This design was run with a modified .lib file in place of the original IHP SG13G2 PDK's. Gate delays, capacitances and power were changed (see the excerpt below), so these are not the results of the original IHP SG13G2. The PDK's .lef, .gds and wire RC files are unchanged.

===== src/rtl/sat_corr_pkg.sv =====
// rtl/sat_corr_pkg.sv - shared widths, constants and FSM encoding for saturation correction
package sat_corr_pkg;

    localparam int GAIN_W   = 16;
    localparam int CHAN_W   = 16;
    localparam int FRAC_SUM = 23;
    localparam int OUT_W    = 8;
    localparam int PROD_W   = GAIN_W + CHAN_W;
    localparam int INT_W    = PROD_W - FRAC_SUM;

    localparam logic [GAIN_W-1:0] GAIN_ONE = 16'h2000;
    localparam logic [OUT_W-1:0]  SAT_MAX  = 8'd255;

    typedef enum logic [2:0] {
        ST_IDLE  = 3'd0,
        ST_MUL_R = 3'd1,
        ST_MUL_G = 3'd2,
        ST_MUL_B = 3'd3,
        ST_OUT   = 3'd4
    } sat_state_e;

endpackage


===== src/rtl/sat_corr_mult.sv =====
// rtl/sat_corr_mult.sv - Q3.13 x Q6.10 multiply, truncate to integer and clamp to 8 bits
module sat_corr_mult
    import sat_corr_pkg::*;
(
    input  logic [GAIN_W-1:0] gain,
    input  logic [CHAN_W-1:0] chan,
    output logic [OUT_W-1:0]  result,
    output logic              clipped
);

    logic [PROD_W-1:0] product;
    logic [INT_W-1:0]  int_part;

    assign product  = PROD_W'(gain) * PROD_W'(chan);
    assign int_part = product[PROD_W-1:FRAC_SUM];

    // Any set bit above the 8-bit range means the integer part exceeds 255.
    assign clipped = |int_part[INT_W-1:OUT_W];
    assign result  = clipped ? SAT_MAX : int_part[OUT_W-1:0];

endmodule


===== src/rtl/sat_corr_scheduler.sv =====
// rtl/sat_corr_scheduler.sv - shares one multiplier over R/G/B; SATCORR_CLIP_COUNT_EN adds clip_count
module sat_corr_scheduler
    import sat_corr_pkg::*;
#(
    parameter logic [GAIN_W-1:0] GAIN_RESET = GAIN_ONE
) (
    input  logic              clk,
    input  logic              rst_n,
    input  logic              gain_load,
    input  logic [GAIN_W-1:0] gain_in,
    input  logic              in_valid,
    output logic              in_ready,
    input  logic [CHAN_W-1:0] in_r,
    input  logic [CHAN_W-1:0] in_g,
    input  logic [CHAN_W-1:0] in_b,
    output logic              out_valid,
    input  logic              out_ready,
    output logic [OUT_W-1:0]  out_r,
    output logic [OUT_W-1:0]  out_g,
    output logic [OUT_W-1:0]  out_b
`ifdef SATCORR_CLIP_COUNT_EN
    ,
    output logic [15:0]       clip_count
`endif
);

    localparam logic [2:0] IDLE  = ST_IDLE;
    localparam logic [2:0] MUL_R = ST_MUL_R;
    localparam logic [2:0] MUL_G = ST_MUL_G;
    localparam logic [2:0] MUL_B = ST_MUL_B;
    localparam logic [2:0] OUT   = ST_OUT;

    logic [2:0]        state;
    logic [GAIN_W-1:0] shadow_gain;
    logic [GAIN_W-1:0] work_gain;
    logic [CHAN_W-1:0] work_r;
    logic [CHAN_W-1:0] work_g;
    logic [CHAN_W-1:0] work_b;
    logic [CHAN_W-1:0] mul_chan;
    logic [OUT_W-1:0]  mul_result;
    logic              mul_clipped;
    logic              accept;

    assign in_ready  = (state == IDLE) | ((state == OUT) & out_ready);
    assign accept    = in_valid & in_ready;
    assign out_valid = (state == OUT);

    always_comb begin
        mul_chan = work_r;
        case (state)
            MUL_G:   mul_chan = work_g;
            MUL_B:   mul_chan = work_b;
            default: mul_chan = work_r;
        endcase
    end

    sat_corr_mult u_mult (
        .gain    (work_gain),
        .chan    (mul_chan),
        .result  (mul_result),
        .clipped (mul_clipped)
    );

    always_ff @(posedge clk or negedge rst_n) begin
        if (!rst_n) begin
            state       <= IDLE;
            shadow_gain <= GAIN_RESET;
            work_gain   <= GAIN_RESET;
            work_r      <= '0;
            work_g      <= '0;
            work_b      <= '0;
            out_r       <= '0;
            out_g       <= '0;
            out_b       <= '0;
        end else begin
            if (gain_load) begin
                shadow_gain <= gain_in;
            end
            // A load coinciding with accept applies to the accepted pixel.
            if (accept) begin
                work_r    <= in_r;
                work_g    <= in_g;
                work_b    <= in_b;
                work_gain <= gain_load ? gain_in : shadow_gain;
            end
            case (state)
                IDLE: begin
                    if (accept) begin
                        state <= MUL_R;
                    end
                end
                MUL_R: begin
                    out_r <= mul_result;
                    state <= MUL_G;
                end
                MUL_G: begin
                    out_g <= mul_result;
                    state <= MUL_B;
                end
                MUL_B: begin
                    out_b <= mul_result;
                    state <= OUT;
                end
                OUT: begin
                    if (out_ready) begin
                        state <= in_valid ? MUL_R : IDLE;
                    end
                end
                default: state <= IDLE;
            endcase
        end
    end

`ifdef SATCORR_CLIP_COUNT_EN
    logic clip_inc;

    assign clip_inc = mul_clipped & (state inside {MUL_R, MUL_G, MUL_B});

    always_ff @(posedge clk or negedge rst_n) begin
        if (!rst_n) begin
            clip_count <= '0;
        end else if (gain_load) begin
            clip_count <= {15'd0, clip_inc};
        end else if (clip_inc && (clip_count != 16'hFFFF)) begin
            clip_count <= clip_count + 16'd1;
        end
    end
`else
    logic unused_clipped;

    assign unused_clipped = mul_clipped;
`endif

endmodule


===== config.mk =====
export PLATFORM = ihp-sg13g2
export DESIGN_NAME = sat_corr_scheduler
export DESIGN_NICKNAME = d
export VERILOG_FILES = /design/src/rtl/sat_corr_pkg.sv /design/src/rtl/sat_corr_mult.sv /design/src/rtl/sat_corr_scheduler.sv
export SDC_FILE = /design/constraint.sdc
export NUM_CORES = 1
export LEC_CHECK = 0
export BUFFER_PORTS_ARGS = -buffer_cell sg13g2_buf_2
export CAP_MARGIN = 10
export CORE_ASPECT_RATIO = 1.4
export CORE_MARGIN = 24
export CORE_UTILIZATION = 66
export DETAILED_ROUTE_END_ITERATION = 10
export GPL_TIMING_DRIVEN = 0
export LIB_FILES = /design/modified/sg13g2_stdcell_typ_1p20V_25C.lib
export PLACE_DENSITY = 0.91
export SLEW_MARGIN = 10
export SYNTH_ARGS = -nofsm -noshare
export SYNTH_HDL_FRONTEND = slang
export SYNTH_SLANG_ARGS = --single-unit

===== constraint.sdc =====
create_clock -name clk -period 5.05 [get_ports clk]
set_clock_uncertainty 0.05 [all_clocks]
set_input_delay 0 -clock clk [delete_from_list [all_inputs] [get_ports clk]]
set_output_delay 0 -clock clk [all_outputs]
set_load 0.005 [all_outputs]

===== ihp-sg13g2_excerpts/config.mk =====
# From ihp-sg13g2/config.mk (excerpt)
# The design's config.mk overrides what is set with ?=.
export DONT_USE_CELLS += \
sg13g2_lgcp_1 \
sg13g2_sighold \
sg13g2_slgcp_1 \
sg13g2_dfrbp_2
export IO_PLACER_V ?= Metal2
export IO_PLACER_H ?= Metal3
export CORE_MARGIN ?= 17.5
export PLACE_DENSITY ?= 0.65
export MIN_ROUTING_LAYER    ?= Metal2
export MAX_ROUTING_LAYER    ?= Metal5

===== ihp-sg13g2_excerpts/tech.lef =====
# From ihp-sg13g2/lef/sg13g2_tech.lef (excerpt)
LAYER Metal2
  TYPE ROUTING ;
  DIRECTION VERTICAL ;
  PITCH 0.48 ;
  WIDTH 0.20 ;
END Metal2
LAYER Metal3
  TYPE ROUTING ;
  DIRECTION HORIZONTAL ;
  PITCH 0.42 ;
  WIDTH 0.20 ;
END Metal3
LAYER Metal4
  TYPE ROUTING ;
  DIRECTION VERTICAL ;
  PITCH 0.48 ;
  WIDTH 0.20 ;
END Metal4
LAYER Metal5
  TYPE ROUTING ;
  DIRECTION HORIZONTAL ;
  PITCH 0.42 ;
  WIDTH 0.20 ;
END Metal5
# From ihp-sg13g2/lef/sg13g2_stdcell.lef (excerpt)
SITE CoreSite
  CLASS CORE ;
  SIZE 0.48 BY 3.78 ;
END CoreSite

===== ihp-sg13g2_excerpts/setRC.tcl =====
# From ihp-sg13g2/setRC.tcl (excerpt)
# Resistance in kohm and capacitance in pF, per um of wire. Final timing uses extracted values instead.
set_layer_rc -layer Metal2 -resistance 2.53519E-03 -capacitance 1.69121E-04
set_layer_rc -layer Metal3 -resistance 1.54329E-03 -capacitance 1.82832E-04
set_layer_rc -layer Metal4 -resistance 6.31424E-04 -capacitance 1.66454E-04
set_layer_rc -layer Metal5 -resistance 6.84051E-04 -capacitance 8.57431E-05
set_wire_rc -signal -resistance 2.07259E-03 -capacitance 1.73072E-04
set_wire_rc -clock -resistance 2.48603E-03 -capacitance 1.44812E-04

===== ihp-sg13g2_excerpts/modified/cells.lib =====
/* modified .lib (not the original values) */
/* An excerpt, not the whole library; the values are the modified ones that the flow read. It holds,
   for a selection of cell families, the type with the most instances after synthesis of run 1. It
   also covers part of the worst setup path after synthesis of run 1. Some of that path's arcs have
   their delay table, with only the index points near the path's slews and loads. The other tables
   are samples, cut to their first index points. Everything else is left out. */
/* /design/modified/sg13g2_stdcell_typ_1p20V_25C.lib (modified) */
library (sg13g2_stdcell_typ_1p20V_25C) {
  delay_model : table_lookup;
  capacitive_load_unit (1,pf);
  leakage_power_unit : "1pW";
  time_unit : "1ns";
  voltage_unit : "1V";
  nom_voltage : 1.2;
  power_lut_template (POWER_7x7ds1) {
    variable_1 : input_transition_time;
    variable_2 : total_output_net_capacitance;
  }
  lu_table_template (TIMING_DELAY_7x7ds1) {
    variable_1 : input_net_transition;
    variable_2 : total_output_net_capacitance;
  }
  power_lut_template (passive_POWER_7x1ds1) {
    variable_1 : input_transition_time;
  }
  cell (sg13g2_a21oi_1) {
    area : 9.072;
    cell_leakage_power : 164.847;
    pin (Y) {
      direction : "output";
      function : "!((A1*A2)+B1)";
      max_capacitance : 0.3;
    }
    pin (A1) {
      direction : "input";
      capacitance : 0.00280295;
    }
    pin (A2) {
      direction : "input";
      capacitance : 0.00283603;
    }
    pin (B1) {
      direction : "input";
      capacitance : 0.00267681;
    }
  }
  cell (sg13g2_a21oi_2) {
    area : 14.5152;
    pin (Y) {
      direction : "output";
      function : "!((A1*A2)+B1)";
      max_capacitance : 0.6;
      timing () {
        related_pin : "A2";
        timing_sense : negative_unate;
        timing_type : combinational;
        cell_fall (TIMING_DELAY_7x7ds1) {
          index_1 ("0.0186, 0.0966, 0.174");
          index_2 ("0.001, 0.0468");
          values ( \
            "0.0358381, 0.121374", \
            "0.0604564, 0.154275", \
            "0.0762402, 0.18267" \
          );
        }
      }
    }
    pin (A1) {
      direction : "input";
      capacitance : 0.00540613;
    }
    pin (A2) {
      direction : "input";
      capacitance : 0.00565466;
    }
    pin (B1) {
      direction : "input";
      capacitance : 0.0052453;
    }
  }
  cell (sg13g2_and2_1) {
    area : 9.072;
    cell_leakage_power : 272.468;
    pin (X) {
      direction : "output";
      function : "(A*B)";
      max_capacitance : 0.3;
      timing () {
        related_pin : "B";
        timing_sense : positive_unate;
        timing_type : combinational;
        cell_fall (TIMING_DELAY_7x7ds1) {
          index_1 ("0.0186, 0.0966");
          index_2 ("0.001, 0.0234, 0.039");
          values ( \
            "0.046698, 0.0896534, 0.116294", \
            "0.0739981, 0.117813, 0.144563" \
          );
        }
      }
    }
    pin (A) {
      direction : "input";
      capacitance : 0.00256799;
    }
    pin (B) {
      direction : "input";
      capacitance : 0.00256148;
    }
  }
  cell (sg13g2_buf_1) {
    area : 7.2576;
    cell_leakage_power : 167.682;
    pin (X) {
      direction : "output";
      function : "A";
      max_capacitance : 0.3;
      timing () {
        related_pin : "A";
        timing_sense : positive_unate;
        timing_type : combinational;
        cell_fall (TIMING_DELAY_7x7ds1) {
          index_1 ("0.0186, 0.0966, 0.174");
          index_2 ("0.001, 0.0234, 0.039");
          values ( \
            "0.0584951, 0.119759, 0.158479", \
            "0.0948842, 0.157771, 0.196564", \
            "0.117017, 0.181445, 0.220359" \
          );
        }
      }
    }
    pin (A) {
      direction : "input";
      capacitance : 0.00174281;
    }
  }
  cell (sg13g2_dfrbpq_1) {
    area : 48.9888;
    cell_leakage_power : 918.929;
    pin (Q) {
      direction : "output";
      function : "IQ";
      max_capacitance : 0.3;
      timing () {
        related_pin : "CLK";
        timing_sense : non_unate;
        timing_type : rising_edge;
        cell_rise (TIMING_DELAY_7x7ds1) {
          index_1 ("0.0186, 0.0966");
          index_2 ("0.001, 0.0234, 0.039");
          values ( \
            "0.176633, 0.250358, 0.299305", \
            "0.219088, 0.293463, 0.342541" \
          );
        }
      }
    }
    pin (CLK) {
      direction : "input";
      capacitance : 0.00307434;
      internal_power () {
        rise_power (passive_POWER_7x1ds1) {
          index_1 ("0.0186, 0.0966, 0.174");
          values ( \
            "0.0101631, 0.00980766, 0.00983195" \
          );
        }
      }
    }
    pin (D) {
      direction : "input";
      capacitance : 0.00157578;
    }
    pin (RESET_B) {
      direction : "input";
      capacitance : 0.00564619;
    }
    ff (IQ,IQN) {
      clear : "RESET_B'";
      clocked_on : "CLK";
      next_state : "D";
    }
  }
  cell (sg13g2_inv_1) {
    area : 5.4432;
    cell_leakage_power : 79.384;
    pin (Y) {
      direction : "output";
      function : "!(A)";
      max_capacitance : 0.3;
      timing () {
        related_pin : "A";
        timing_sense : negative_unate;
        timing_type : combinational;
        cell_rise (TIMING_DELAY_7x7ds1) {
          index_1 ("0.0186, 0.0966, 0.174");
          index_2 ("0.001, 0.0234, 0.039");
          values ( \
            "0.0220042, 0.0908397, 0.137107", \
            "0.0426217, 0.136296, 0.184406", \
            "0.0529215, 0.172302, 0.226024" \
          );
        }
      }
    }
    pin (A) {
      direction : "input";
      capacitance : 0.00324022;
    }
  }
  cell (sg13g2_mux2_1) {
    area : 18.144;
    cell_leakage_power : 495.141;
    pin (X) {
      direction : "output";
      function : "(!S*A0)+(S*A1)";
      max_capacitance : 0.3;
      timing () {
        related_pin : "A0";
        timing_sense : positive_unate;
        timing_type : combinational;
        cell_fall (TIMING_DELAY_7x7ds1) {
          index_1 ("0.0186, 0.0966, 0.174");
          index_2 ("0.001, 0.0234, 0.039");
          values ( \
            "0.0894106, 0.157887, 0.192366", \
            "0.11848, 0.18796, 0.222611", \
            "0.140503, 0.212069, 0.246993" \
          );
        }
      }
    }
    pin (A0) {
      direction : "input";
      capacitance : 0.00291958;
    }
    pin (A1) {
      direction : "input";
      capacitance : 0.00302884;
    }
    pin (S) {
      direction : "input";
      capacitance : 0.00530283;
    }
  }
  cell (sg13g2_nand2_1) {
    area : 7.2576;
    cell_leakage_power : 147.867;
    pin (Y) {
      direction : "output";
      function : "!(A*B)";
      max_capacitance : 0.3;
      timing () {
        related_pin : "A";
        timing_sense : negative_unate;
        timing_type : combinational;
        cell_rise (TIMING_DELAY_7x7ds1) {
          index_1 ("0.0186, 0.0966, 0.174");
          index_2 ("0.001, 0.0234");
          values ( \
            "0.0136308, 0.0521162", \
            "0.0262234, 0.0777078", \
            "0.0325076, 0.0979848" \
          );
        }
      }
    }
    pin (A) {
      direction : "input";
      capacitance : 0.00294365;
    }
    pin (B) {
      direction : "input";
      capacitance : 0.00303768;
    }
  }
  cell (sg13g2_nor2_1) {
    area : 7.2576;
    cell_leakage_power : 122.727;
    pin (Y) {
      direction : "output";
      function : "!(A+B)";
      max_capacitance : 0.3;
      timing () {
        related_pin : "B";
        timing_sense : negative_unate;
        timing_type : combinational;
        cell_fall (TIMING_DELAY_7x7ds1) {
          index_1 ("0.0186, 0.0966, 0.174");
          index_2 ("0.001, 0.0234");
          values ( \
            "0.0190867, 0.0641543", \
            "0.037581, 0.104209", \
            "0.0474529, 0.134117" \
          );
        }
      }
    }
    pin (A) {
      direction : "input";
      capacitance : 0.0031319;
    }
    pin (B) {
      direction : "input";
      capacitance : 0.00300663;
    }
  }
  cell (sg13g2_o21ai_1) {
    area : 9.072;
    cell_leakage_power : 159.566;
    pin (Y) {
      direction : "output";
      function : "!((A1+A2)*B1)";
      max_capacitance : 0.3;
      timing () {
        related_pin : "A2";
        timing_sense : negative_unate;
        timing_type : combinational;
        cell_rise (TIMING_DELAY_7x7ds1) {
          index_1 ("0.0186, 0.0966");
          index_2 ("0.001, 0.0234");
          values ( \
            "0.0485416, 0.179582", \
            "0.0729548, 0.209153" \
          );
        }
      }
      internal_power () {
        related_pin : "B1";
        rise_power (POWER_7x7ds1) {
          index_1 ("0.0186, 0.0966, 0.174");
          index_2 ("0.001, 0.0234");
          values ( \
            "0.00234755, 0.00305944", \
            "0.00213496, 0.00273227", \
            "0.00234049, 0.00253175" \
          );
        }
      }
    }
    pin (A1) {
      direction : "input";
      capacitance : 0.0032704;
    }
    pin (A2) {
      direction : "input";
      capacitance : 0.00324038;
    }
    pin (B1) {
      direction : "input";
      capacitance : 0.00311334;
    }
  }
  cell (sg13g2_or3_1) {
    area : 12.7008;
    cell_leakage_power : 232.873;
    pin (X) {
      direction : "output";
      function : "(A+B+C)";
      max_capacitance : 0.3;
      timing () {
        related_pin : "A";
        timing_sense : positive_unate;
        timing_type : combinational;
        cell_fall (TIMING_DELAY_7x7ds1) {
          index_1 ("0.0186, 0.0966");
          index_2 ("0.001, 0.0234");
          values ( \
            "0.128976, 0.201672", \
            "0.155174, 0.22802" \
          );
        }
      }
    }
    pin (A) {
      direction : "input";
      capacitance : 0.00241263;
    }
    pin (B) {
      direction : "input";
      capacitance : 0.0023507;
    }
    pin (C) {
      direction : "input";
      capacitance : 0.00223486;
    }
  }
  cell (sg13g2_xnor2_1) {
    area : 14.5152;
    cell_leakage_power : 426.54;
    pin (Y) {
      direction : "output";
      function : "!(A^B)";
      max_capacitance : 0.3;
      timing () {
        related_pin : "A";
        timing_sense : non_unate;
        timing_type : combinational;
        cell_rise (TIMING_DELAY_7x7ds1) {
          index_1 ("0.0186, 0.0966");
          index_2 ("0.001, 0.0234, 0.039");
          values ( \
            "0.0549401, 0.188279, 0.27911", \
            "0.0827572, 0.220769, 0.311968" \
          );
        }
      }
      internal_power () {
        related_pin : "B";
        rise_power (POWER_7x7ds1) {
          index_1 ("0.0186, 0.0966, 0.174");
          index_2 ("0.001, 0.0234");
          values ( \
            "0.00692055, 0.00689179", \
            "0.0066272, 0.00676435", \
            "0.00663205, 0.00677648" \
          );
        }
      }
    }
    pin (A) {
      direction : "input";
      capacitance : 0.00618397;
    }
    pin (B) {
      direction : "input";
      capacitance : 0.00559714;
    }
  }
}

(results with the modified .lib)
==> After elaboration in Yosys (flattened, before gate mapping) <==
Cells that the tools add are included.
W data, S select, Z words.
{ "totals": {"input_bits": 69, "word_cells": 28, "reg_bits": 107, "out_inout_bits": 26} }
{ "classes": {"n_reduce_logical": 2, "n_mux": 7, "eq_ne": 6, "bitwise": 3, "multipliers": 1} }
{ "op_table": {"columns": ["op", "n"], "rows": [
  ["$mul A16 B16 Y32", 1],
  ["$pmux W16 S2", 1],
  ["$mux W16", 1],
  ["$pmux W3 S5", 1],
  ["$mux W8", 1],
  ["$eq A3 B2 Y1 const B", 2],
  ["$mux W3", 2],
  ["$eq A3 B1 Y1 const B", 1],
  ["$eq A3 B3 Y1 const B", 1],
  ["$logic_not A3 Y1", 1],
  ["$and A1 B1 Y1", 2],
  ["$ne A2 B1 Y1 const B", 1],
  ["$ne A2 B2 Y1 const B", 1],
  ["$reduce_and A2 Y1", 1],
  ["$mux W1", 1],
  ["$or A1 B1 Y1", 1]
]} }

==> Logic depth before layout (Yosys ltp) <==
Gate-level depths: netlist of run 1.
{ "logic_depth": {"ltp_word": 6, "ltp_mapped": 35, "ltp_nobuf": 24} }

==> Hierarchy <==
A second synthesis of run 1 with hierarchy kept.
{ "unflattened": {"cells_unflattened": 2395, "area_unflattened_um2": 29263.7} }
{ "by_module_without_submodules": {"columns": ["mod", "cells_per_inst", "seq_area_each_um2", "area_per_inst_um2", "instances"], "rows": [
  ["sat_corr_mult", 2085, 0.0, 21013.6, 1],
  ["sat_corr_scheduler", 310, 5241.8, 8250.1, 1]
]} }

==> Least setup slack after synthesis of run 1 <==
OpenSTA, ideal clock, no wires.
{ "synth_timing": {"path_type": "register -> register", "startpoint": "reg state[1]", "endpoint": "reg out_b[2]", "stages_incl_launch_ff": 34, "path_buffers": 9, "setup_slack_ps": 1146, "arrival_ps": 3717, "t_required_ps": 4863, "setup_ps": 137, "synth_period_minus_slack_ps": 3904, "cell_sequence": "dfrbpq_1 buf_16 nor2b_2 buf_16 buf_16 mux2_2 buf_16 and2_1 or3_1 buf_1 a21o_1 a21o_1 buf_1 xnor2_1 mux2_1 or4_1 buf_4 and3_1 or4_1 buf_2 nor3_1 xnor2_1 nor2_1 nor4_2 a221oi_1 o21ai_1 a21o_1 a21oi_2 a221oi_1 nor2b_2 a21o_1 buf_8 a21o_2 mux2_1"} }
{ "synth_between": {"elab_chain_cells": 4, "elab_cells_between_ends": 5, "classes_between": "mul (1); eq/ne (2); mux (2)"} }
{ "synth_lines": {"columns": ["element", "line_no", "text"], "rows": [
  ["start, declared", "sat_corr_scheduler.sv:33", "logic [2:0] state;"],
  ["start signal, assigned", "sat_corr_scheduler.sv:106", "state <= in_valid ? MUL_R : IDLE;"],
  ["$eq A3 B2 Y1, on equally long branches", "sat_corr_scheduler.sv:50, sat_corr_scheduler.sv:86", null],
  ["$pmux W16 S2", "sat_corr_scheduler.sv:50", "case (state)"],
  ["$mul A16 B16 Y32", "sat_corr_mult.sv:14", "assign product = PROD_W'(gain) * PROD_W'(chan);"],
  ["$mux W8", "sat_corr_mult.sv:19", "assign result = clipped ? SAT_MAX : int_part[OUT_W-1:0];"],
  ["end signal, assigned", "sat_corr_scheduler.sv:101", "out_b <= mul_result;"],
  ["end, declared", "sat_corr_scheduler.sv:20", "output logic [OUT_W-1:0] out_b"]
]} }
Parallel ways exist; a longest one is shown, timed or not.
A chain may end at the register's enable or synchronous reset.

==> Worst setup path in the final report of run 1 <==
{ "layout_timing": {"startpoint": "reg work_gain[2]", "endpoint": "reg out_g[3]"} }
{ "layout_between": {"elab_chain_cells": 2} }
{ "layout_lines": {"columns": ["element", "line_no", "text"], "rows": [
  ["start, declared", "sat_corr_scheduler.sv:35", "logic [GAIN_W-1:0] work_gain;"],
  ["start signal, assigned", "sat_corr_scheduler.sv:84", "work_gain <= gain_load ? gain_in : shadow_gain;"],
  ["$mul A16 B16 Y32", "sat_corr_mult.sv:14", null],
  ["$mux W8", "sat_corr_mult.sv:19", null],
  ["end signal, assigned", "sat_corr_scheduler.sv:97", "out_g <= mul_result;"],
  ["end, declared", "sat_corr_scheduler.sv:19", "output logic [OUT_W-1:0] out_g,"]
]} }
Every way passes these cells.

==> Use of the excerpt's cells after synthesis of run 1 <==
{ "synth_cells_by_type": {"columns": ["cell", "n", "total_area_um2"], "rows": [
  ["nand2_1", 343, 2489.4],
  ["o21ai_1", 298, 2703.5],
  ["xnor2_1", 239, 3469.1],
  ["buf_1", 239, 1734.6],
  ["a21oi_1", 156, 1415.2],
  ["nor2_1", 156, 1132.2],
  ["mux2_1", 135, 2449.4],
  ["dfrbpq_1", 107, 5241.8],
  ["and2_1", 88, 798.3],
  ["inv_1", 55, 299.4],
  ["or3_1", 47, 596.9],
  ["a21oi_2", 1, 14.5],
  ["types not in the excerpt (26)", 859, 10554.4],
  ["all cells", 2723, 32898.7]
]} }

==> Worst setup path after synthesis of run 1, arc by arc <==
OpenSTA, ideal clock, no wires.
{ "synth_launch": {"path_type": "register -> register", "launch_clock_arrival_ns": 0.0000} }
{ "synth_arcs": {"columns": ["cell", "arc", "edge_in_out", "input_transition_ns", "fanout", "load_pF", "cell_delay_ns"], "rows": [
  ["dfrbpq_1", "CLK->Q", "rise->rise", 0.0000, 1, 0.0134, 0.2071],
  ["buf_16", "A->X", "rise->rise", 0.0729, 6, 0.0172, 0.0948],
  ["nor2b_2", "B_N->Y", "rise->rise", 0.0232, 3, 0.0240, 0.1296],
  ["buf_16", "A->X", "rise->rise", 0.1016, 10, 0.0615, 0.1192],
  ["buf_16", "A->X", "rise->rise", 0.0363, 10, 0.0551, 0.0836],
  ["mux2_2", "S->X", "rise->fall", 0.0315, 2, 0.0185, 0.1799],
  ["buf_16", "A->X", "fall->fall", 0.0551, 10, 0.0417, 0.0974],
  ["and2_1", "B->X", "fall->fall", 0.0277, 2, 0.0054, 0.0584],
  ["or3_1", "A->X", "fall->fall", 0.0218, 1, 0.0017, 0.1324],
  ["buf_1", "A->X", "fall->fall", 0.0298, 5, 0.0132, 0.0971],
  ["a21o_1", "A1->X", "fall->fall", 0.0556, 2, 0.0054, 0.1044],
  ["a21o_1", "A2->X", "fall->fall", 0.0305, 1, 0.0017, 0.0945],
  ["[10 not listed]", null, null, null, null, null, null],
  ["nor2_1", "B->Y", "rise->fall", 0.0702, 1, 0.0060, 0.0446],
  ["nor4_2", "A->Y", "fall->rise", 0.0402, 2, 0.0060, 0.1290],
  ["a221oi_1", "A2->Y", "rise->fall", 0.0983, 1, 0.0031, 0.0867],
  ["o21ai_1", "A2->Y", "fall->rise", 0.0660, 2, 0.0058, 0.0922],
  ["a21o_1", "A2->X", "rise->rise", 0.0823, 1, 0.0057, 0.1116],
  ["a21oi_2", "A2->Y", "rise->fall", 0.0348, 2, 0.0089, 0.0561],
  ["a221oi_1", "A1->Y", "fall->rise", 0.0470, 2, 0.0089, 0.1653],
  ["nor2b_2", "A->Y", "rise->fall", 0.1581, 2, 0.0053, 0.0496],
  ["a21o_1", "A2->X", "fall->fall", 0.0347, 1, 0.0065, 0.1081],
  ["buf_8", "A->X", "fall->fall", 0.0332, 7, 0.0261, 0.0875],
  ["a21o_2", "B1->X", "fall->fall", 0.0286, 3, 0.0086, 0.1170],
  ["mux2_1", "A0->X", "fall->fall", 0.0344, 1, 0.0016, 0.0971]
]} }
{ "synth_path_end": {"arrival_ns": 3.7170, "t_required_ns": 4.8632, "setup_slack_ns": 1.1462} }

(results with the modified .lib)
==> flow_summary.json, run 1 <==
{
  "grt_pass1_vias": 23093,
  "syn_avg_cell_area_um2": 12.08,
  "ys_top_cells_by_count": "nand2_1 (343), o21ai_1 (298), buf_1 (239), xnor2_1 (239)",
  "synth_area_um2": 32900,
  "io_pins": 95,
  "status": "complete, but fails checks",
  "crit_path_end_kind": "register",
  "rsz0062_at_grt": "yes",
  "clock-root-buffer": "buf_8",
  "min_delay_path_depth": 2,
  "numCtsBuffers": 25,
  "finalSetupTns_ns": -5.084,
  "rows": 69,
  "r2r_cells": 31,
  "grt_pass1_wl_um": 173300,
  "fin_crit_sh_pct": 105.1,
  "synthDominantCellAreaShare_pct": 15.93,
  "routedWlPerCell_um": 42.95,
  "finalHoldViolCount": 0,
  "maxCapViolCount": 0,
  "first_pass_iters": 11,
  "cts.htree.levels": 4,
  "overflow": 0,
  "ff2ff_setup_slack_ns": -0.26,
  "fin_crit_ns": 5.308,
  "routed_wl_um": 138600,
  "syn_nets": 2792,
  "cts_buffer_depth": 3,
  "cpMostUsedCell": "xnor2_1",
  "synth_flop_cell": "dfrbpq_1",
  "antenna_found_initial": 0,
  "area_delta_synth_final_pct": 18.57,
  "reg2reg_from": "work_gain[2]$_DFFE_PN0P_",
  "placed_cell_area_um2": 34970,
  "ant_nets": 0,
  "cp.required_ns": 5.17,
  "die_w_um": 236.7,
  "cts_tree": "done",
  "worst_path_max_delay_cell": "xnor2_1",
  "die_area_um2": 73890,
  "place_hpwl_um": 80040,
  "synth_cell_types": 38,
  "drc": 185,
  "finalMaxSlewViolations": 0,
  "fin_area_um2": 39010,
  "cts.sinks": 107,
  "final_cells": 3226,
  "synth.area.top_cells": "dfrbpq_1 (16%), xnor2_1 (11%), o21ai_1 (8.2%)",
  "hold_ws_ns": 0.04832,
  "place.gp.congestion": 0.6143,
  "maxSlewHeadroom_pct": 81.05,
  "die_height_um": 312.2,
  "via_per_inst": 8.821,
  "cp.arrival_ns": 5.43,
  "hold_start": "gain_load",
  "cp-start-kind": "register",
  "critical_path.max_fanout": 8,
  "dp.cells": 2984,
  "hold_class": "in -> reg",
  "yosys.area.top_type": "dfrbpq_1",
  "clkLatencyLatePin_ns": 0.33,
  "path_class": "reg -> reg",
  "drv_fanout": 0,
  "r2r-end": "out_g[3]$_DFFE_PN0P_",
  "num_vias": 28458,
  "grt.total_usage_pct": 20.54,
  "port_buffers": 93,
  "worstMarginPinSlew_ns": 0.4751,
  "fin_ws_ns": -0.2581,
  "drive_gt1_share_pct": 12.34,
  "synth.most_common_cell": "nand2_1",
  "initial_core_util_pct": 66.87,
  "taps": 0,
  "clk_pin_slew_ns": 0.04,
  "core_area_um2": 49200,
  "ys_ff_latch": 107,
  "hold_end": "shadow_gain[2]$_DFF_PN0_",
  "drt_iter0_markers": 6391,
  "ys_seq_area_share_pct": 15.93,
  "violations": "design-rule violations, negative setup slack",
  "setup_viol": 24,
  "grt_max_degree": 9,
  "yosys_warnings": 1,
  "antenna_cells": 0,
  "fmax_ghz": 0.1884,
  "max_stage_delay_ns": 0.32,
  "syn_inst": 2723,
  "num-nets-final": 3292
}
==> registers in the layout, indices dropped and copies added (netlist names) <==
| register | count |
|---|---|
| out_r | 8 |
| work_b | 16 |
| shadow_gain | 16 |
| work_gain | 16 |
| state | 3 |
| work_g | 16 |
| out_g | 8 |
| out_b | 8 |
| work_r | 16 |
==> worst max-delay path, delay by kind of cell (launching register included) <==
| kind | cells | cell delay, ns |
|---|---|---|
| buf+inv | 9 | 1.59 |
| xor+xnor | 9 | 1.69 |
| simple gates | 6 | 0.54 |
| compound gates | 7 | 0.95 |
| flops | 1 | 0.24 |
==> cell type report <==
cell class	instances	area [um2]
clock buffer	25	763.9
buffer	330	3625
sequential	107	5247
fill	1550	10190
clock inverter	5	27.22
multi-input combinational	2208	23890
timing repair buffer	495	5144
inverter	56	310.3
==> timing repair <==
action                     4_1_cts  5_1_grt
hold buffers                    66        0
pin swaps                       45      121
hold endpoints to repair        79        0
setup endpoints to repair       24       24
resized for setup              104      123
setup buffers                   52      118
==> worst max-delay path by stage <==
stage / startpoint / endpoint / cells past startpoint
3_5_place_dp: state[1]$_DFFE_PN0P_ / out_g[0]$_DFFE_PN0P_ / 39
2_1_floorplan: state[1]$_DFFE_PN0P_ / out_b[2]$_DFFE_PN0P_ / 33
4_1_cts: state[1]$_DFFE_PN0P_ / out_g[4]$_DFFE_PN0P_ / 38
6_report: work_gain[2]$_DFFE_PN0P_ / out_g[3]$_DFFE_PN0P_ / 31
3_3_place_gp: work_gain[10]$_DFFE_PN0P_ / out_r[5]$_DFFE_PN0P_ / 27
5_1_grt: work_gain[7]$_DFFE_PN0P_ / out_r[5]$_DFFE_PN0P_ / 33
==> placed cells by master, fill, tap and decap left out, types with 60 or more instances in the layout <==
cell           count
mux2_1           133
xnor2_1          239
o21ai_1          298
a22oi_1           96
xor2_1            90
inv_1             60
buf_8             61
nor2_1           153
dlygate4sd3_1     66
dfrbpq_1         104
a21oi_1          141
nand3_1           73
nand4_1           60
buf_1            432
buf_2            216
a221oi_1          88
nand2_1          342
and2_1            88
==> layer usage <==
metal | global-route usage (%) | share of wire [%] | wire length (um) | vias up
Metal3 | 24.82 | 30 | 42170 | 4355
Metal5 | 0.3839 | 5.5 | 7641 | -
Metal1 | - | - | - | 10469
Metal2 | 47.14 | 34 | 47480 | 12123
Metal4 | 13.38 | 30 | 41280 | 1511
==> cells by family (layout without fill, tap and decap cells) <==
family	Yosys count	count (layout)	synth area share [%]
buf+inv	408	911	11.92
xor+xnor	329	329	14.52
mux	136	136	7.506
compound gates	698	698	21.89
flops	107	107	15.93
simple gates	1045	1045	28.23
==> through the flow <==
stage | util [%] | worst slack [ns]
after global routing | 79.29 | -0.2882
after detailed placement | 71.07 | -1.662
final | 79.29 | -0.2581
after CTS | 76.45 | -0.004869
after global placement | 68.59 | 0.2075
after floorplan | - | 1.146
Power of run 1 is left out: the tool's default activity adds up to more than one toggle a clock period on the data nets, which glitch-free logic cannot reach.
==> inputs of run 2 (changes only) <==
CELL_PAD_IN_SITES_DETAIL_PLACEMENT = 0   (was unset)
CELL_PAD_IN_SITES_GLOBAL_PLACEMENT = 2   (was unset)
CORE_UTILIZATION = 40   (was 66)
PLACE_DENSITY = 0.89   (was 0.91)
(results with the modified .lib)
==> run 2 against run 1 <==
The flow finishes with violations (max-fanout violations). Clock-buffer cell count shrank 8. Worst setup slack improved by 0.51 ns. First-iteration DRC count decreased by 73%. Routed wire length down 26%. Final area increased by 0.63%. Fmax is 11% higher. Global-route usage fell by 8.9 points. Register-to-register slack improved by 0.51 ns. Final cell count down 0.68%. Highest routed layer unchanged.
==> flow_summary.json, run 2 (synthesis results as in run 1) <==
{
  "status": "complete, but fails checks",
  "violations": "max-fanout violations",
  "num_vias": 21785,
  "cp-start-kind": "register",
  "fin_crit_sh_pct": 94.98,
  "clk_pin_slew_ns": 0.03,
  "final_common_cell": "buf_1",
  "cts.htree.levels": 4,
  "routedWlPerCell_um": 32.17,
  "grt_pass1_wl_um": 149000,
  "first_pass_iters": 5,
  "maxSlewHeadroom_pct": 83.53,
  "drive_gt1_share_pct": 12.80,
  "place.gp.congestion": 0.5347,
  "cts_buffer_depth": 2,
  "use_metal3_pct": 15.38,
  "dp.cells": 2984,
  "path_class": "reg -> reg",
  "multi_input_area_um2": 23890,
  "clock-root-buffer": "buf_16",
  "cts.sinks": 107,
  "rows": 89,
  "worstMarginPinSlew_ns": 0.4131,
  "drc": 0,
  "antenna_found_initial": 0,
  "ant_nets": 0,
  "place_hpwl_um": 85810,
  "maxCapViolCount": 0,
  "setup_viol": 0,
  "num-nets-final": 3270,
  "hold_class": "in -> reg",
  "initial_core_util_pct": 40.43,
  "clkLatencyLatePin_ns": 0.23,
  "grt_pass1_vias": 20195,
  "via_per_inst": 6.799,
  "overflow": 0,
  "cp.arrival_ns": 4.84,
  "fmax_ghz": 0.2085,
  "port_buffers": 93,
  "finalMaxSlewViolations": 0,
  "hold_ws_ns": 0.08916,
  "layout_common_cells": "buf_1 (397), nand2_1 (341), o21ai_1 (298), xnor2_1 (239), buf_2 (228)",
  "cp.required_ns": 5.09,
  "grt-busiest-layer": "Metal2",
  "numCtsBuffers": 17,
  "grtUsagemetal4_pct": 3.991,
  "crit_path_end_kind": "register",
  "ff2ff_setup_slack_ns": 0.25,
  "die_height_um": 387.4,
  "critical_path.max_fanout": 8,
  "die_w_um": 290.4,
  "grt.total_usage_pct": 11.59,
  "area_delta_synth_final_pct": 19.31,
  "grt_max_degree": 17,
  "core_area_um2": 81390,
  "max_stage_delay_ns": 0.26,
  "worst_path_max_delay_cell": "dfrbpq_1",
  "final_cells": 3204,
  "die_area_um2": 112500,
  "routed_wl_um": 103100,
  "regArea_um2": 5245,
  "io_pins": 95,
  "cts_tree": "done",
  "cpMostUsedCell": "xnor2_1",
  "post-route-util_pct": 48.23,
  "nFillCells": 5036,
  "finalHoldViolCount": 0,
  "fin_crit_ns": 4.797,
  "drt_iter0_markers": 1743,
  "drv_fanout": 1,
  "use_metal2_pct": 28.93,
  "taps": 0,
  "antenna_cells": 0
}
## run 2: cell type report
cell class                 instances  area share [%]
clock buffer                      17           1.964
clock inverter                     5         0.06933
multi-input combinational       2208           60.85
inverter                          56          0.7903
timing repair buffer             478           13.45
buffer                           333           9.507
sequential                       107           13.36
## run 2: per-stage QoR
stage	cell area (um2)	setup WS (ns)	setup TNS, ns
3_3_place_gp	33750	-0.4058	-6.516
5_1_grt	39260	-0.06459	-0.6724
2_1_floorplan	32900	1.146	0
3_5_place_dp	34970	-2.172	-50.30
4_1_cts	37870	0.0003189	0
6_report	39260	0.2534	0
## run 2: layer usage
metal / up-vias / wire (um)
Metal5: - / 410
Metal4: 75 / 14580
Metal3: 1165 / 38340
Metal2: 10105 / 49730
Metal1: 10440 / -
## run 2: worst max-delay path, delay by kind of cell (launching register included)
| kind | cells | cell delay [ns] |
|---|---|---|
| AND/OR/NAND/NOR | 4 | 0.36 |
| buffers and inverters | 10 | 1.78 |
| multiplexers | 1 | 0.12 |
| XOR/XNOR | 7 | 1.10 |
| AO/OA/AOI/OAI | 8 | 1.00 |
| flip-flops | 1 | 0.26 |
## run 2: path summary, 6_finish.rpt
kind | startpoint | end | depth (start not counted)
setup / recovery | work_gain[11]$_DFFE_PN0P_ | out_g[2]$_DFFE_PN0P_ | 30
hold / removal | gain_load | shadow_gain[14]$_DFF_PN0_ | 2
setup reg to reg | work_gain[11]$_DFFE_PN0P_ | out_g[2]$_DFFE_PN0P_ | 30
hold reg to reg | out_g[4]$_DFFE_PN0P_ | out_g[4]$_DFFE_PN0P_ | 2
max in group asynchronous | rst_n | work_g[4]$_DFFE_PN0P_ | 6
min in group asynchronous | rst_n | work_r[15]$_DFFE_PN0P_ | 3
## run 2: timing repair
item / in CTS / in global routing
pin swaps: 43 / 96
setup endpoints to repair: 24 / 24
resized for setup: 136 / 148
gates cloned: 0 / 0
setup buffers: 58 / 97
endpoints found under the hold margin: 71 / 0
hold buffers: 66 / 0
Power of run 2 is left out for the same reason.
==> inputs of run 3 (changes only) <==
ABC_AREA = 1   (was unset)
CORE_UTILIZATION = 37   (was 40)
PLACE_DENSITY = 0.9   (was 0.89)
clock period = 4.6 ns   (was 5.05 ns; I/O delays follow)
(results with the modified .lib)
==> run 3 against run 2 <==
The flow still finishes with violations (max-fanout violations). First-iteration DRC count fell by 39%. Global-route usage is 2.7 points lower. Worst setup slack improved by 0.54 ns. Flip-flop and latch count is the same. Fmax is 26% higher. Area after synthesis decreased by 9.1%. Synthesized cell count rose by 12%. Clock-buffer cell count unchanged. Hold slack better by 0.062 ns. Via count is 11% lower. Critical path type unchanged.
==> flow_summary.json, run 3 <==
{
  "routedWlPerCell_um": 23.18,
  "rows": 88,
  "synth_area_um2": 29890,
  "clkLatencyLatePin_ns": 0.22,
  "cts_tree": "done",
  "nFillCells": 5264,
  "yosys_warnings": 1,
  "rsz0062_at_grt": "no",
  "synth_cell_types": 34,
  "cp.required_ns": 4.64,
  "final_common_cell": "nand2_1",
  "path_class": "reg -> reg",
  "cp_top_family": "buffers and inverters",
  "routed-wl-metal4_um": 4805,
  "crit_path_end_kind": "register",
  "num_vias": 19394,
  "core_area_um2": 79830,
  "ctsResizeCount": 0,
  "fin_crit_sh_pct": 82.83,
  "routed_wl_um": 76970,
  "maxSlewHeadroom_pct": 84.28,
  "setup_viol": 0,
  "via_per_inst": 5.842,
  "syn_avg_cell_area_um2": 9.778,
  "ys_ff_latch": 107,
  "hold_class": "in -> async",
  "cpMostUsedCell": "nand2_1",
  "drt_iter0_markers": 1070,
  "place_hpwl_um": 64850,
  "grt_pass1_vias": 17955,
  "worst_path_max_delay_cell": "buf_1",
  "fmax_ghz": 0.2625,
  "drc": 0,
  "num-nets-final": 3386,
  "status": "complete, but fails checks",
  "grt_pass1_wl_um": 117400,
  "maxCapViolCount": 0,
  "ys_top_cells_by_count": "nand2_1 (1470), nand3_1 (412), inv_1 (344)",
  "max_stage_delay_ns": 0.25,
  "area_delta_synth_final_pct": 11.09,
  "violations": "max-fanout violations",
  "drv_fanout": 1,
  "finalSetupTns_ns": 0,
  "ys_seq_area_share_pct": 17.54,
  "synth_flop_cell": "dfrbpq_1",
  "syn_nets": 3126,
  "overflow": 0,
  "synth.most_common_cell": "nand2_1",
  "die_height_um": 384.3,
  "grt_max_degree": 17,
  "first_pass_iters": 5,
  "cp.arrival_ns": 3.85,
  "finalHoldViolCount": 0,
  "yosys.area.top_type": "nand2_1",
  "port_buffers": 93,
  "cts.sinks": 107,
  "io_pins": 95,
  "numCtsBuffers": 17,
  "place.gp.congestion": 0.4948,
  "layout_common_cells": "nand2_1 (1470), nand3_1 (412), inv_1 (349), buf_1 (137), nand2b_1 (121)",
  "fin_crit_ns": 3.810,
  "synth.area.top_cells": "nand2_1 (36%), dfrbpq_1 (18%), nand3_1 (13%)",
  "die_area_um2": 110800,
  "synthDominantCellAreaShare_pct": 35.69,
  "critical_path.max_fanout": 8,
  "finalMaxSlewViolations": 0,
  "clk_pin_slew_ns": 0.03,
  "grt.total_usage_pct": 8.876,
  "worstMarginPinSlew_ns": 0.3941,
  "wl_metal2_um": 44560,
  "cts.htree.levels": 4,
  "cp-start-kind": "register",
  "initial_core_util_pct": 37.44,
  "die_w_um": 288.2,
  "ant_nets": 0,
  "clock-root-buffer": "buf_16",
  "wl_metal3_um": 27530,
  "antenna_cells": 0,
  "worst-path-buf-inv": 15,
  "antenna_found_initial": 0,
  "cts_buffer_depth": 2,
  "drive_gt1_share_pct": 8.283,
  "taps": 0,
  "syn_inst": 3057
}
run 3: path summary, 6_finish.rpt:
kind / start / slack [ns] / cells past startpoint / end
min in group clk: gain_load / 0.18 / 2 / shadow_gain[1]$_DFF_PN0_
setup reg to reg: state[2]$_DFFE_PN0P_ / 0.79 / 52 / out_b[7]$_DFFE_PN0P_
hold reg to reg: out_r[3]$_DFFE_PN0P_ / 0.23 / 2 / out_r[3]$_DFFE_PN0P_
hold / removal: rst_n / 0.15 / 2 / work_g[12]$_DFFE_PN0P_
setup / recovery: state[2]$_DFFE_PN0P_ / 0.79 / 52 / out_b[7]$_DFFE_PN0P_
max in group asynchronous: rst_n / 3.48 / 5 / work_r[6]$_DFFE_PN0P_
run 3: repair_timing:
item,CTS,global route
endpoints found under the hold margin,67,0
hold buffers,66,0
setup buffers,0,0
run 3: final cells by class:
| class | count | area (um2) | share of cell area (%) |
|---|---|---|---|
| Clock inverter | 5 | 27.22 | 0.08196 |
| Multi-Input combinational cell | 2472 | 21020 | 63.29 |
| Inverter | 352 | 1983 | 5.972 |
| Timing Repair Buffer | 241 | 2517 | 7.578 |
| Sequential cell | 107 | 5242 | 15.79 |
| Clock buffer | 17 | 771.1 | 2.322 |
| Buffer | 126 | 1651 | 4.972 |
run 3: worst register-to-register path: cells and delay by family, from the launching register on:
| kind | cells | stage delay [ns] |
|---|---|---|
| AO/OA/AOI/OAI | 1 | 0.08 |
| buffers and inverters | 15 | 1.74 |
| AND/OR/NAND/NOR | 36 | 1.58 |
| flip-flops | 1 | 0.22 |
run 3: cell families (layout without fill, tap and decap cells):
kind of cell | Yosys count | in the layout | share of synthesized area [%]
AND/OR/NAND/NOR | 2247 | 2247 | 60.07
flip-flops | 107 | 107 | 17.54
buffers and inverters | 478 | 741 | 12.16
AO/OA/AOI/OAI | 97 | 97 | 3.101
multiplexers | 76 | 76 | 4.613
XOR/XNOR | 52 | 52 | 2.525
run 3: stage by stage:
stage | cell area, um2 | utilization (%) | std cells | hold slack (ns) | setup slack, ns
6_report | 33210 | 41.60 | 3320 | 0.1513 | 0.7900
5_1_grt | 33210 | 41.60 | 3320 | 0.1265 | 0.3149
3_5_place_dp | 31330 | 39.25 | 3232 | 0.1514 | 0.6880
4_1_cts | 33210 | 41.60 | 3320 | 0.1031 | 0.6626
2_1_floorplan | 29890 | - | 3057 | 0.03951 | 2.109
3_3_place_gp | 30740 | 38.50 | 3150 | 0.1496 | 1.462
run 3: metal layers:
layer / GRT usage [%] / vias to the layer above / part of all wire (%)
Metal2: 24.76 / 8644 / 58
Metal5: 0 / - / 0.097
Metal4: 0.5185 / 8 / 6.2
Metal3: 11.67 / 640 / 36
Metal1: - / 10102 / -
Power of run 3 is left out for the same reason.
